### config.mk
export PLATFORM = ihp-sg13g2
export DESIGN_NAME = period_stb_gen_flat
export DESIGN_NICKNAME = d
export VERILOG_FILES = /design/src/rtl/period_stb_gen_if.sv /design/src/rtl/period_stb_gen.sv /design/src/flat_wrapper.sv
export SDC_FILE = /design/constraint.sdc
export NUM_CORES = 1
export LEC_CHECK = 0
export BUFFER_PORTS_ARGS = -buffer_cell sg13g2_buf_4
export CAP_MARGIN = 20
export CORE_ASPECT_RATIO = 0.8
export CORE_MARGIN = 22
export CORE_UTILIZATION = 40
export DETAILED_ROUTE_END_ITERATION = 8
export SETUP_SLACK_MARGIN = 0.15
export SLEW_MARGIN = 20
export SYNTH_ARGS = -nofsm -noshare
export SYNTH_HDL_FRONTEND = slang
export SYNTH_SLANG_ARGS = --single-unit
export TNS_END_PERCENT = 5
### constraint.sdc
create_clock -name clk_i -period 5.4 [get_ports clk_i]
set_input_delay 0.54 -clock clk_i [delete_from_list [all_inputs] [get_ports clk_i]]
set_output_delay 0.54 -clock clk_i [all_outputs]
set_load 0.005 [all_outputs]
### src/rtl/period_stb_gen_if.sv
// Reference input, control/config inputs and strobe/status outputs of period_stb_gen.
// The master drives sig/start/stop/phase/width; the slave (the generator) drives the rest.
interface period_stb_gen_if #(
    parameter int CNT_W = 32
);
    logic             sig_i;
    logic             start_i;
    logic             stop_i;
    logic [CNT_W-1:0] phase_i;
    logic [CNT_W-1:0] width_i;
    logic             stb_o;
    logic [CNT_W-1:0] period_o;
    logic             rdy_o;
    logic             busy_o;
    logic             err_o;

    modport master (
        output sig_i, start_i, stop_i, phase_i, width_i,
        input  stb_o, period_o, rdy_o, busy_o, err_o
    );

    modport slave (
        input  sig_i, start_i, stop_i, phase_i, width_i,
        output stb_o, period_o, rdy_o, busy_o, err_o
    );
endinterface

### src/rtl/period_stb_gen.sv
// Measures the averaged period of sig_i, then free-runs a phase-offset strobe at that period.
// Optional macro PERIOD_STB_GEN_TIMEOUT_EN adds an edge timeout in SYNC/MEASURE.
module period_stb_gen #(
    parameter int CNT_W       = 32,
    parameter int AVG_LOG2    = 2,
    parameter int SYNC_STAGES = 2,
    parameter int TIMEOUT     = 2**20
) (
    input  logic            clk_i,
    input  logic            arst_i,
    period_stb_gen_if.slave bus
);
    localparam int                ACC_W     = CNT_W + AVG_LOG2;
    localparam int                EDGE_W    = AVG_LOG2 + 1;
    localparam logic [CNT_W-1:0]  IVL_MAX   = '1;
    localparam logic [EDGE_W-1:0] EDGE_LAST = EDGE_W'((1 << AVG_LOG2) - 1);

    typedef enum logic [5:0] {
        IDLE    = 6'b000001,
        SYNC    = 6'b000010,
        MEASURE = 6'b000100,
        CALC    = 6'b001000,
        RUN     = 6'b010000,
        ERR     = 6'b100000
    } state_t;

    state_t             state_reg, state_next;
    logic [SYNC_STAGES-1:0] sync_reg, sync_next;
    logic               sig_d_reg, sig_pe_reg;
    logic [CNT_W-1:0]   ivl_reg, period_reg, phase_reg, width_reg, ph_reg;
    logic [EDGE_W-1:0]  edge_cnt_reg;
    logic [ACC_W-1:0]   acc_reg;
    logic               stb_reg;
    logic [CNT_W-1:0]   calc_period;
    logic               calc_bad;
    logic               timeout_hit;
    logic [CNT_W-1:0]   win_ph, win_phase, win_width;
    logic [CNT_W:0]     win_end;
    logic               in_win;

    assign sync_next[0] = bus.sig_i;
    genvar gi;
    generate
        for (gi = 1; gi < SYNC_STAGES; gi++) begin : g_sync
            assign sync_next[gi] = sync_reg[gi-1];
        end
    endgenerate

    always_ff @(posedge clk_i or posedge arst_i) begin
        if (arst_i) begin
            sync_reg   <= '0;
            sig_d_reg  <= 1'b0;
            sig_pe_reg <= 1'b0;
        end else begin
            sync_reg   <= sync_next;
            sig_d_reg  <= sync_reg[SYNC_STAGES-1];
            sig_pe_reg <= sync_reg[SYNC_STAGES-1] & ~sig_d_reg;
        end
    end

    assign calc_period = acc_reg[ACC_W-1:AVG_LOG2];
    assign calc_bad    = (calc_period < CNT_W'(2)) ||
                         (({1'b0, bus.phase_i} + {1'b0, bus.width_i}) > {1'b0, calc_period});

`ifdef PERIOD_STB_GEN_TIMEOUT_EN
    logic [CNT_W-1:0] tmo_reg;
    logic             waiting;
    assign waiting     = (state_reg == SYNC) || (state_reg == MEASURE);
    assign timeout_hit = waiting && !sig_pe_reg && (tmo_reg == CNT_W'(TIMEOUT - 1));

    // Restarts at 0 on every edge and on every fresh entry into SYNC.
    always_ff @(posedge clk_i or posedge arst_i) begin
        if (arst_i)
            tmo_reg <= '0;
        else if (sig_pe_reg || !(state_next == SYNC || state_next == MEASURE) ||
                 (state_next == SYNC && state_reg != SYNC))
            tmo_reg <= '0;
        else
            tmo_reg <= tmo_reg + CNT_W'(1);
    end
`else
    localparam int unused_timeout = TIMEOUT;
    assign timeout_hit = 1'b0;
`endif

    always_ff @(posedge clk_i or posedge arst_i) begin
        if (arst_i)
            state_reg <= IDLE;
        else
            state_reg <= state_next;
    end

    always_comb begin
        state_next = state_reg;
        case (state_reg)
            IDLE:    state_next = IDLE;
            SYNC:    if (timeout_hit) state_next = ERR;
                     else if (sig_pe_reg) state_next = MEASURE;
            MEASURE: if (ivl_reg == IVL_MAX || timeout_hit) state_next = ERR;
                     else if (sig_pe_reg && edge_cnt_reg == EDGE_LAST) state_next = CALC;
            CALC:    state_next = calc_bad ? ERR : RUN;
            RUN:     state_next = RUN;
            ERR:     state_next = ERR;
            default: state_next = IDLE;
        endcase
        if (bus.start_i) state_next = SYNC;
        if (bus.stop_i)  state_next = IDLE;
    end

    always_comb begin
        bus.rdy_o  = (state_reg == RUN);
        bus.busy_o = (state_reg == SYNC) || (state_reg == MEASURE) || (state_reg == CALC);
        bus.err_o  = (state_reg == ERR);
    end

    // CALC counts as phase 0 so a phase-0 strobe is already high in the first RUN cycle.
    always_comb begin
        win_ph    = ph_reg;
        win_phase = phase_reg;
        win_width = width_reg;
        if (state_reg == CALC) begin
            win_ph    = '0;
            win_phase = bus.phase_i;
            win_width = bus.width_i;
        end
    end
    assign win_end = {1'b0, win_phase} + {1'b0, win_width};
    assign in_win  = (win_ph >= win_phase) && ({1'b0, win_ph} < win_end);

    always_ff @(posedge clk_i or posedge arst_i) begin
        if (arst_i) begin
            ivl_reg      <= '0;
            edge_cnt_reg <= '0;
            acc_reg      <= '0;
            period_reg   <= '0;
            phase_reg    <= '0;
            width_reg    <= '0;
            ph_reg       <= '0;
            stb_reg      <= 1'b0;
        end else begin
            if (state_next == SYNC || state_reg == SYNC) begin
                ivl_reg      <= '0;
                edge_cnt_reg <= '0;
                acc_reg      <= '0;
            end else if (state_reg == MEASURE) begin
                if (sig_pe_reg) begin
                    acc_reg      <= acc_reg + ACC_W'(ivl_reg) + ACC_W'(1);
                    ivl_reg      <= '0;
                    edge_cnt_reg <= edge_cnt_reg + EDGE_W'(1);
                end else if (ivl_reg != IVL_MAX) begin
                    ivl_reg <= ivl_reg + CNT_W'(1);
                end
            end
            if (state_reg == CALC) begin
                period_reg <= calc_period;
                phase_reg  <= bus.phase_i;
                width_reg  <= bus.width_i;
                ph_reg     <= CNT_W'(1);
            end else if (state_reg == RUN) begin
                ph_reg <= (ph_reg == period_reg - CNT_W'(1)) ? '0 : ph_reg + CNT_W'(1);
            end
            stb_reg <= in_win && (state_next == RUN);
        end
    end

    assign bus.stb_o    = stb_reg;
    assign bus.period_o = period_reg;
endmodule

### src/flat_wrapper.sv
// flat-port wrapper written by rule: the top's interface ports become plain ports
module period_stb_gen_flat 
#(
    parameter int CNT_W       = 32,
    parameter int AVG_LOG2    = 2,
    parameter int SYNC_STAGES = 2,
    parameter int TIMEOUT     = 2**20
)
  (clk_i, arst_i, bus_sig_i, bus_start_i, bus_stop_i, bus_phase_i, bus_width_i, bus_stb_o, bus_period_o, bus_rdy_o, bus_busy_o, bus_err_o);
  period_stb_gen_if #(.CNT_W(CNT_W)) bus_i ();
  input  logic clk_i;
  input  logic arst_i;
  input wire logic [$bits(bus_i.sig_i)-1:0] bus_sig_i;
  input wire logic [$bits(bus_i.start_i)-1:0] bus_start_i;
  input wire logic [$bits(bus_i.stop_i)-1:0] bus_stop_i;
  input wire logic [$bits(bus_i.phase_i)-1:0] bus_phase_i;
  input wire logic [$bits(bus_i.width_i)-1:0] bus_width_i;
  output wire logic [$bits(bus_i.stb_o)-1:0] bus_stb_o;
  output wire logic [$bits(bus_i.period_o)-1:0] bus_period_o;
  output wire logic [$bits(bus_i.rdy_o)-1:0] bus_rdy_o;
  output wire logic [$bits(bus_i.busy_o)-1:0] bus_busy_o;
  output wire logic [$bits(bus_i.err_o)-1:0] bus_err_o;
  assign bus_i.sig_i = bus_sig_i;
  assign bus_i.start_i = bus_start_i;
  assign bus_i.stop_i = bus_stop_i;
  assign bus_i.phase_i = bus_phase_i;
  assign bus_i.width_i = bus_width_i;
  assign bus_stb_o = bus_i.stb_o;
  assign bus_period_o = bus_i.period_o;
  assign bus_rdy_o = bus_i.rdy_o;
  assign bus_busy_o = bus_i.busy_o;
  assign bus_err_o = bus_i.err_o;
  period_stb_gen #(.CNT_W(CNT_W), .AVG_LOG2(AVG_LOG2), .SYNC_STAGES(SYNC_STAGES), .TIMEOUT(TIMEOUT)) u_core (.clk_i(clk_i), .arst_i(arst_i), .bus(bus_i));
endmodule
==> flow_summary.json, run 1 <==
{
  "skew_ps": 11.84,
  "cts_tree": "done",
  "syn_area_per_cell_um2": 13.01,
  "crit_start": "u_core.bus.period_o[0]",
  "yosysWarnings": 1,
  "die_y_um": 312.6,
  "place_area_um2": 34980,
  "hold_path_end": "u_core.sync_reg[1]",
  "clock_sinks": 208,
  "rr_startpoint": "u_core.bus.period_o[0]",
  "period_share_pct": 78.77,
  "status": "finished, final reports clean",
  "worst-setup-path-type": "flip-flop to flip-flop",
  "setup_slack_ps": 1146,
  "synthesis.nets": 2842,
  "ctsHoldBuffers": 0,
  "hold_start": "u_core.sync_reg[0]",
  "power.density_nw_per_um2": 109.0,
  "drc": 0,
  "crit_top_cell": "nor4_2",
  "path_max_fanout": 8,
  "io_buffer_count": 104,
  "clk_latency_ps": 260,
  "hold_viol": 0,
  "ys_top_cells_by_area": "dfrbpq_1 (28%), o21ai_1 (8.2%), xnor2_1 (6.3%), nand2_1 (4.9%), nor2_1 (4.8%)",
  "cp_data_required_time_ps": 5540,
  "timing.rr.end": "u_core.ph_reg[2]",
  "slowest_delay_ps": 370,
  "synth_top_area_share_pct": 28.25,
  "largest_reg_flops": 34,
  "drv_fanout": 0,
  "ys_ff_latch": 208,
  "utilization_pct": 41.08,
  "multi_input_area_um2": 21400,
  "place.gp.congestion": 0.5149,
  "yosys-top-cells-count": "o21ai_1 (326), nand2_1 (245), nor2_1 (241), buf_1 (220), dfrbpq_1 (208)",
  "rsz0062_at_grt": "no",
  "grt_max_degree": 9,
  "core_um2": 88780,
  "rrSetupSlack_ps": 1150,
  "fillers": 5616,
  "grt_first_pass_wirelength_um": 130000,
  "hp-class": "flip-flop to flip-flop",
  "critPathArrivalTime_ps": 4400,
  "seq_area_um2": 10190,
  "cts_buffer_depth": 3,
  "hold_depth": 0,
  "endpoint_kind": "flip-flop",
  "synth.largest_area_cell": "dfrbpq_1",
  "area_growth_pct": 1.122,
  "cts_max_level": 2,
  "antenna_found_initial": 0,
  "synthDistinctLibCells": 40,
  "path_cells": "nor4_2, nand4_1, nor4_2, nand4_1, or4_1, nor4_2, and3_2, nor2b_2, nand2b_2, nor3_2, nand2b_2, xor2_1, nand2_1, o21ai_1, nand3_1, and2_1, buf_1, buf_1, a21oi_1, o21ai_1",
  "synth_most_common_cell": "o21ai_1",
  "synth_cells": 2773,
  "total_power_mw": 3.977,
  "drive_gt1_share_pct": 6.669,
  "nWellTaps": 0,
  "track_usage_pct": 9.166,
  "ys_seq_area_share_pct": 28.25,
  "cp-start-kind": "flip-flop",
  "nets": 2768,
  "cpMaxStageDelayCell": "nand4_1",
  "routed_via_density": 7.053,
  "drt_first_iter_violations": 1218,
  "postCtsResizedCells": 0,
  "tns_ps": 0,
  "dp_slack_ps": 1116,
  "grt_pass1_vias": 18290,
  "power.leakage_nw": 3436,
  "final_max_slew_viol_count": 0,
  "maxCapViolations": 0,
  "cts_made_buffers": 31,
  "start_util_pct": 40.63,
  "tightest_slew_ps": 466.0,
  "ant_nets": 0,
  "final_area_um2": 36470,
  "cts-root-buf": "buf_16",
  "grt_overflow": 0,
  "vdd_drop_max_mv": 10.38,
  "drt-wirelength-per-cell_um": 31.56,
  "synthFlopType": "dfrbpq_1",
  "std_cell_rows": 70,
  "vias": 19040,
  "reg2reg_depth": 20,
  "syn_area_um2": 36070,
  "cts_setup_buffers": 0,
  "hpwl_um": 69650,
  "pin_count": 105,
  "fmax_mhz": 235.1,
  "finalCriticalPeriod_ps": 4254,
  "wl_um": 85180,
  "clkTransAtPathRegs_ps": 30,
  "n_antenna_cell": 0,
  "first_pass_iters": 7,
  "dieArea_um2": 118700,
  "setup_viol": 0,
  "slew_headroom_pct": 81.42,
  "die_w_um": 379.7
}
## cell type report
type | instances | share of cell area [%]
repair buffers | 269 | 7.422
clock buffers | 33 | 4.104
multi-input cells | 2065 | 58.69
inverters | 124 | 1.851
flip-flops and latches | 208 | 27.94
## how the worst max path moves through the flow
| stage | end | slack, ps | cells after the start |
|---|---|---|---|
| global placement | u_core.ph_reg[2] | 1240 | 20 |
| CTS | u_core.ph_reg[2] | 1140 | 20 |
| global route | u_core.ph_reg[20] | 720 | 20 |
| finish | u_core.ph_reg[2] | 1150 | 20 |
| floorplan | u_core.acc_reg[0] | 1130 | 1 |
| detailed placement | u_core.bus.stb_o | 1120 | 20 |
## logic make-up after synthesis
logic type / after synthesis / synth area share [%]
AO/OA/AOI/OAI: 663 / 18.55
XOR/XNOR: 227 / 9.136
buffers and inverters: 500 / 12.41
flip-flops: 208 / 28.25
multiplexers: 90 / 4.528
AND/OR/NAND/NOR: 1085 / 27.13
## layout by cell type, fill, tap and decap left out, types with 39 or more instances in the layout
master	instances
a21o_1	67
a21oi_1	148
a221oi_1	52
a22oi_1	63
and2_1	78
buf_1	165
buf_4	104
dfrbpq_1	208
inv_1	124
mux2_1	90
nand2_1	245
nand3_1	92
nor2_1	241
nor2b_1	39
nor3_1	73
nor4_1	51
o21ai_1	326
or2_1	49
xnor2_1	156
xor2_1	71
## stage by stage
step,std cells,hold WS (ps)
after global placement,2666,188.0
after detailed placement,2666,188.6
after floorplan,2773,183.6
after global routing,2699,205.3
after CTS,2699,195.7
final,2699,192.0
## power breakdown
part	total, mW	switching (mW)	internal [mW]
registers	2.11	0.0204	2.09
logic	0.483	0.299	0.184
clock network	1.38	0.492	0.889
## worst max-delay path, delay by kind of cell (launching register included)
| kind | cells | cell delay, ps |
|---|---|---|
| simple gates | 14 | 3110 |
| compound gates | 3 | 320 |
| xor+xnor | 1 | 90 |
| flops | 1 | 260 |
| buf+inv | 2 | 360 |
## routing by layer
metal / track usage [%] / wire length, um / vias up
Metal2: 22.36 / 42150 / 8884
Metal5: 0 / 130 / -
Metal3: 14.77 / 38100 / 760
Metal4: 0.3024 / 4792 / 15
Metal1: - / - / 9378
(Power assumes the default switching activity.)
==> run 2, diff against run 1 <==
==> constraint.sdc (replaced) <==
create_clock -name clk_i -period 3.9 [get_ports clk_i]
set_input_delay 0.39 -clock clk_i [delete_from_list [all_inputs] [get_ports clk_i]]
set_output_delay 0.39 -clock clk_i [all_outputs]
set_load 0.005 [all_outputs]
==> run 2 against run 1 <==
Maximum frequency is 19% higher; non-clock buffer count is 73 higher; sequential power is 38% higher; clock skew hardly changed; final area is 1.9% higher; flip-flop and latch count stayed put; clock power is 40% higher; core utilization is 0.80 points higher; via count is 1.9% higher; wire length is 2.2% higher; sequential share of layout area is 0.53 points lower; largest cell class unchanged.
==> flow_summary.json, run 2 (synthesized netlist as in run 1, its figures left out) <==
{
  "pwr-share-comb_pct": 12.4,
  "intPower_mw": 4.394,
  "ant_nets": 0,
  "cts_buffer_depth": 3,
  "core_um2": 88780,
  "clkTransAtPathRegs_ps": 30,
  "slew_headroom_pct": 80.96,
  "tns_ps": 0,
  "grt_pass1_vias": 18470,
  "hold_viol": 0,
  "path_max_fanout": 8,
  "power_frac_seq_pct": 52.8,
  "rrSetupSlack_ps": 330,
  "mostFrequentLayoutCell": "o21ai_1",
  "place.gp.congestion": 0.5147,
  "vdd_drop_max_mv": 16.93,
  "hold_start": "u_core.sync_reg[0]",
  "skew_ps": 11.95,
  "grt_first_pass_wirelength_um": 131000,
  "cts_max_level": 2,
  "layout_common_cells": "o21ai_1 (326), nand2_1 (244), nor2_1 (240)",
  "cts_tree": "done",
  "hold_depth": 0,
  "vias": 19410,
  "cp-start-kind": "flip-flop",
  "drt_first_iter_violations": 1157,
  "fin_hold_ws_ps": 191.9,
  "timing.rr.end": "u_core.bus.stb_o",
  "reg2reg_depth": 25,
  "endpoint_kind": "flip-flop",
  "power.density_nw_per_um2": 148.9,
  "cpMaxStageDelayCell": "or3_2",
  "pin_count": 105,
  "power.leakage_nw": 3406,
  "clkPwrFrac_pct": 34.8,
  "p_sw_mw": 1.140,
  "crit_top_cell": "buf_2",
  "largest_reg_flops": 34,
  "drt-wirelength-per-cell_um": 31.41,
  "status": "finished, final reports clean",
  "utilization_pct": 41.88,
  "first_pass_iters": 5,
  "hp-class": "flip-flop to flip-flop",
  "n_antenna_cell": 0,
  "start_util_pct": 40.63,
  "hpwl_um": 70880,
  "nWellTaps": 0,
  "cts-root-buf": "buf_16",
  "setup_viol": 0,
  "critPathArrivalTime_ps": 3710,
  "dieArea_um2": 118700,
  "grt_overflow": 0,
  "maxCapViolations": 0,
  "die_w_um": 379.7,
  "drive_gt1_share_pct": 8.478,
  "hold_path_end": "u_core.sync_reg[1]",
  "drv_fanout": 0,
  "area_growth_pct": 3.079,
  "wl_um": 87080,
  "ctsHoldBuffers": 0,
  "track_usage_pct": 9.272,
  "cts_made_buffers": 31,
  "die_y_um": 312.6,
  "std_cell_rows": 70,
  "grt_max_degree": 9,
  "cp_data_required_time_ps": 4040,
  "switching_share_pct": 20.59,
  "rr_startpoint": "u_core.state_reg[5]",
  "nets": 2841,
  "tightest_slew_ps": 477.3,
  "io_buffer_count": 104,
  "final_max_slew_viol_count": 0,
  "rsz0062_at_grt": "yes",
  "worst-setup-path-type": "flip-flop to flip-flop",
  "period_share_pct": 91.53,
  "routed_via_density": 7.001,
  "slowest_delay_ps": 260,
  "drc": 0,
  "antenna_found_initial": 0,
  "finalCriticalPeriod_ps": 3570,
  "clk_latency_ps": 260,
  "clock_sinks": 208,
  "fmax_mhz": 280.2
}
[run 2: cell type report]
| type | instances | area (um2) |
|---|---|---|
| Clock buffer | 33 | 1497 |
| Fill cell | 5541 | 51600 |
| Inverter | 124 | 676.8 |
| Multi-Input combinational cell | 2065 | 21460 |
| Sequential cell | 208 | 10190 |
| Timing Repair Buffer | 342 | 3353 |
[run 2: worst max path at each step]
stage / from / end / slack (ps) / cells after the start
after floorplan: u_core.ivl_reg[0] / u_core.ivl_reg[17] / 470 / 31
final: u_core.state_reg[5] / u_core.bus.stb_o / 330 / 25
after global routing: u_core.state_reg[5] / u_core.bus.stb_o / 130 / 25
after detailed placement: bus_phase_i[2] / u_core.bus.stb_o / 100 / 21
after global placement: bus_width_i[0] / u_core.bus.stb_o / 170 / 22
after CTS: u_core.state_reg[5] / u_core.bus.stb_o / 210 / 22
[run 2: power groups by stage]
stage	sequential (mW)	clock (mW)	combinational [mW]
2_1_floorplan	2.94	0	0.542
3_3_place_gp	2.94	0	0.643
3_5_place_dp	2.94	0	0.660
4_1_cts	2.92	1.93	0.664
5_1_grt	2.92	2.01	0.751
6_report	2.92	1.93	0.688
[run 2: worst max-delay path: cells and delay by family, from the launching register on]
family / cells / cell delay (ps)
xor gates and xnor gates: 1 / 120
DFF: 1 / 190
AOI/OAI and AO/OA: 7 / 730
muxes: 1 / 170
buffers and inverters: 6 / 800
and+or+nand+nor: 10 / 1440
[run 2: stage by stage]
stage               area, um2  instances  power, mW  setup slack (ps)
floorplan               36070       2773      3.480             470.8
global placement        35340       2711      3.584             173.3
detailed placement      35340       2711      3.603             99.83
CTS                     36850       2745      5.514             209.6
global route            37180       2772      5.689             129.6
finish                  37180       2772      5.537             330.5
[run 2: metal layers]
metal	track usage [%]	routed length (um)	vias to the layer above
Metal5	0	77	-
Metal3	15.16	39060	773
Metal2	22.23	42830	9096
Metal1	-	-	9528
Metal4	0.4091	5115	11
[run 2: what timing repair did]
action / 4_1_cts / 5_1_grt
setup endpoints to repair: 7 / 57
gates resized for setup: 0 / 38
pin swaps: 1 / 32
setup buffers: 1 / 27
==> run 3, diff against run 2 <==
--- a/config.mk
+++ b/config.mk
@@ -11,6 +11,7 @@
 export CORE_MARGIN = 22
 export CORE_UTILIZATION = 40
 export DETAILED_ROUTE_END_ITERATION = 8
+export PLACE_DENSITY = 0.67
 export SETUP_SLACK_MARGIN = 0.15
 export SLEW_MARGIN = 20
 export SYNTH_ARGS = -nofsm -noshare
==> run 3 against run 2 <==
Non-clock buffer count grew 23; final cell count grew 0.83%; setup slack lost 150 ps; sequential share of layout area shrank 0.14 points; total power shrank 0.32%; final area grew 0.51%; critical path type unchanged; largest power group unchanged.
==> flow_summary.json, run 3 (synthesized netlist as in run 1, its figures left out) <==
{
  "cp-start-kind": "flip-flop",
  "die_y_um": 312.6,
  "mostFrequentLayoutCell": "o21ai_1",
  "final_area_um2": 37370,
  "cpMaxStageDelayCell": "a221oi_1",
  "metal2_length_um": 42390,
  "clk_latency_ps": 260,
  "finalCriticalPeriod_ps": 3724,
  "worst-path-buf-inv": 5,
  "setup_viol": 0,
  "track_usage_pct": 9.222,
  "total_power_mw": 5.520,
  "cts_max_level": 2,
  "maxCapViolations": 0,
  "routed_via_density": 7.015,
  "grt_first_pass_wirelength_um": 131000,
  "cts-root-buf": "buf_16",
  "grt_pass1_vias": 18630,
  "drt-wirelength-per-cell_um": 31.21,
  "status": "finished, final reports clean",
  "area_growth_pct": 3.602,
  "hold_depth": 0,
  "ant_nets": 0,
  "grt_overflow": 0,
  "cts_made_buffers": 31,
  "critPathArrivalTime_ps": 3840,
  "fmax_mhz": 268.6,
  "cp_top_family": "compound AO/OA/AOI/OAI gates",
  "clock_sinks": 208,
  "place.gp.congestion": 0.5499,
  "start_util_pct": 40.63,
  "dieArea_um2": 118700,
  "skew_ps": 10.59,
  "std_cell_rows": 70,
  "nets": 2864,
  "dr_wl_metal4_um": 6001,
  "hp-class": "flip-flop to flip-flop",
  "dr_wl_metal3_um": 38770,
  "vdd_drop_max_mv": 3.508,
  "pin_count": 105,
  "drv_fanout": 0,
  "path_cells": "or3_2, buf_1, buf_1, nor2_1, buf_2, buf_2, buf_2, a22oi_1, a221oi_1, mux2_1, o21ai_1, nand3_1, a221oi_1, nor4_1, nor3_2, a221oi_1, a221oi_1, nor4_2, a21o_1, a21o_1, nand4_1, nand4_1, nor4_2",
  "final_max_slew_viol_count": 0,
  "highest_layer": "Metal5",
  "rsz0062_at_grt": "yes",
  "first_pass_iters": 5,
  "die_w_um": 379.7,
  "hold_viol": 0,
  "ctsHoldBuffers": 0,
  "period_share_pct": 95.48,
  "cts_tree": "done",
  "cp_data_required_time_ps": 4010,
  "drive_gt1_share_pct": 8.301,
  "tightest_slew_ps": 887.5,
  "n_antenna_cell": 0,
  "hpwl_um": 71040,
  "cts_buffer_depth": 3,
  "grt_max_degree": 9,
  "vias": 19610,
  "drc": 0,
  "endpoint_kind": "flip-flop",
  "clkTransAtPathRegs_ps": 30,
  "worst-setup-path-type": "flip-flop to flip-flop",
  "path_max_fanout": 8,
  "nWellTaps": 0,
  "power.leakage_nw": 3405,
  "cp_num_cells": 23,
  "layout_common_cells": "o21ai_1 (326), nand2_1 (245), nor2_1 (241)",
  "core_um2": 88780,
  "crit_top_cell": "a221oi_1",
  "reg2reg_depth": 23,
  "antenna_found_initial": 0,
  "power.density_nw_per_um2": 147.7,
  "wl_um": 87240,
  "place_area_um2": 35340,
  "drt_first_iter_violations": 1380,
  "largest_reg_flops": 34,
  "io_buffer_count": 104,
  "slew_headroom_pct": 64.60,
  "slowest_delay_ps": 300
}
[run 3: worst paths after layout]
path / start / end / slack, ps
setup / recovery: u_core.state_reg[5] / u_core.bus.stb_o / 180
min in group asynchronous: arst_i / u_core.state_reg[5] / 610
max in group asynchronous: arst_i / u_core.ph_reg[11] / 2410
setup reg to reg: u_core.state_reg[5] / u_core.bus.stb_o / 180
hold / removal: u_core.sync_reg[0] / u_core.sync_reg[1] / 200
hold reg to reg: u_core.sync_reg[0] / u_core.sync_reg[1] / 200
[run 3: worst reg2reg max path: cells and delay by family, from the launching register on]
family,cells,stage delay [ps]
AOI/OAI and AO/OA,8,1410
and+or+nand+nor,9,1210
buffers and inverters,5,570
muxes,1,220
DFF,1,190
[run 3: stage by stage]
| stage | hold slack (ps) | setup slack, ps | std cells | util, % | setup TNS, ps |
|---|---|---|---|---|---|
| 6_report | 195.7 | 176.4 | 2795 | 42.09 | 0 |
| 3_3_place_gp | 192.8 | 13.83 | 2711 | 39.80 | 0 |
| 2_1_floorplan | 183.6 | 470.8 | 2773 | - | 0 |
| 4_1_cts | 180.1 | 131.4 | 2749 | 41.56 | 0 |
| 3_5_place_dp | 192.2 | -60.41 | 2712 | 39.81 | -60.41 |
| 5_1_grt | 175.8 | 61.66 | 2795 | 42.09 | 0 |
[run 3: where the power goes]
group	internal, mW	total (mW)	switching [mW]
registers	2.89	2.92	0.0275
logic	0.268	0.696	0.427
clock network	1.23	1.90	0.669
[run 3: layout make-up]
cell class                      count  area [um2]
Fill cell                        5509       51410
Multi-Input combinational cell   2065       21460
Sequential cell                   208       10190
Timing Repair Buffer              365        3542
Clock buffer                       33        1497
Inverter                          124       676.8
[run 3: repair_timing]
action                     CTS  global route
gates resized for setup      1            33
setup buffers                4            46
setup endpoints to repair    8            60
pin swaps                    2            37
[run 3: metal layers]
layer / global-route usage (%) / up-vias
Metal5: 0 / -
Metal4: 0.5585 / 17
Metal3: 15.00 / 991
Metal2: 22.07 / 9017
Metal1: - / 9581
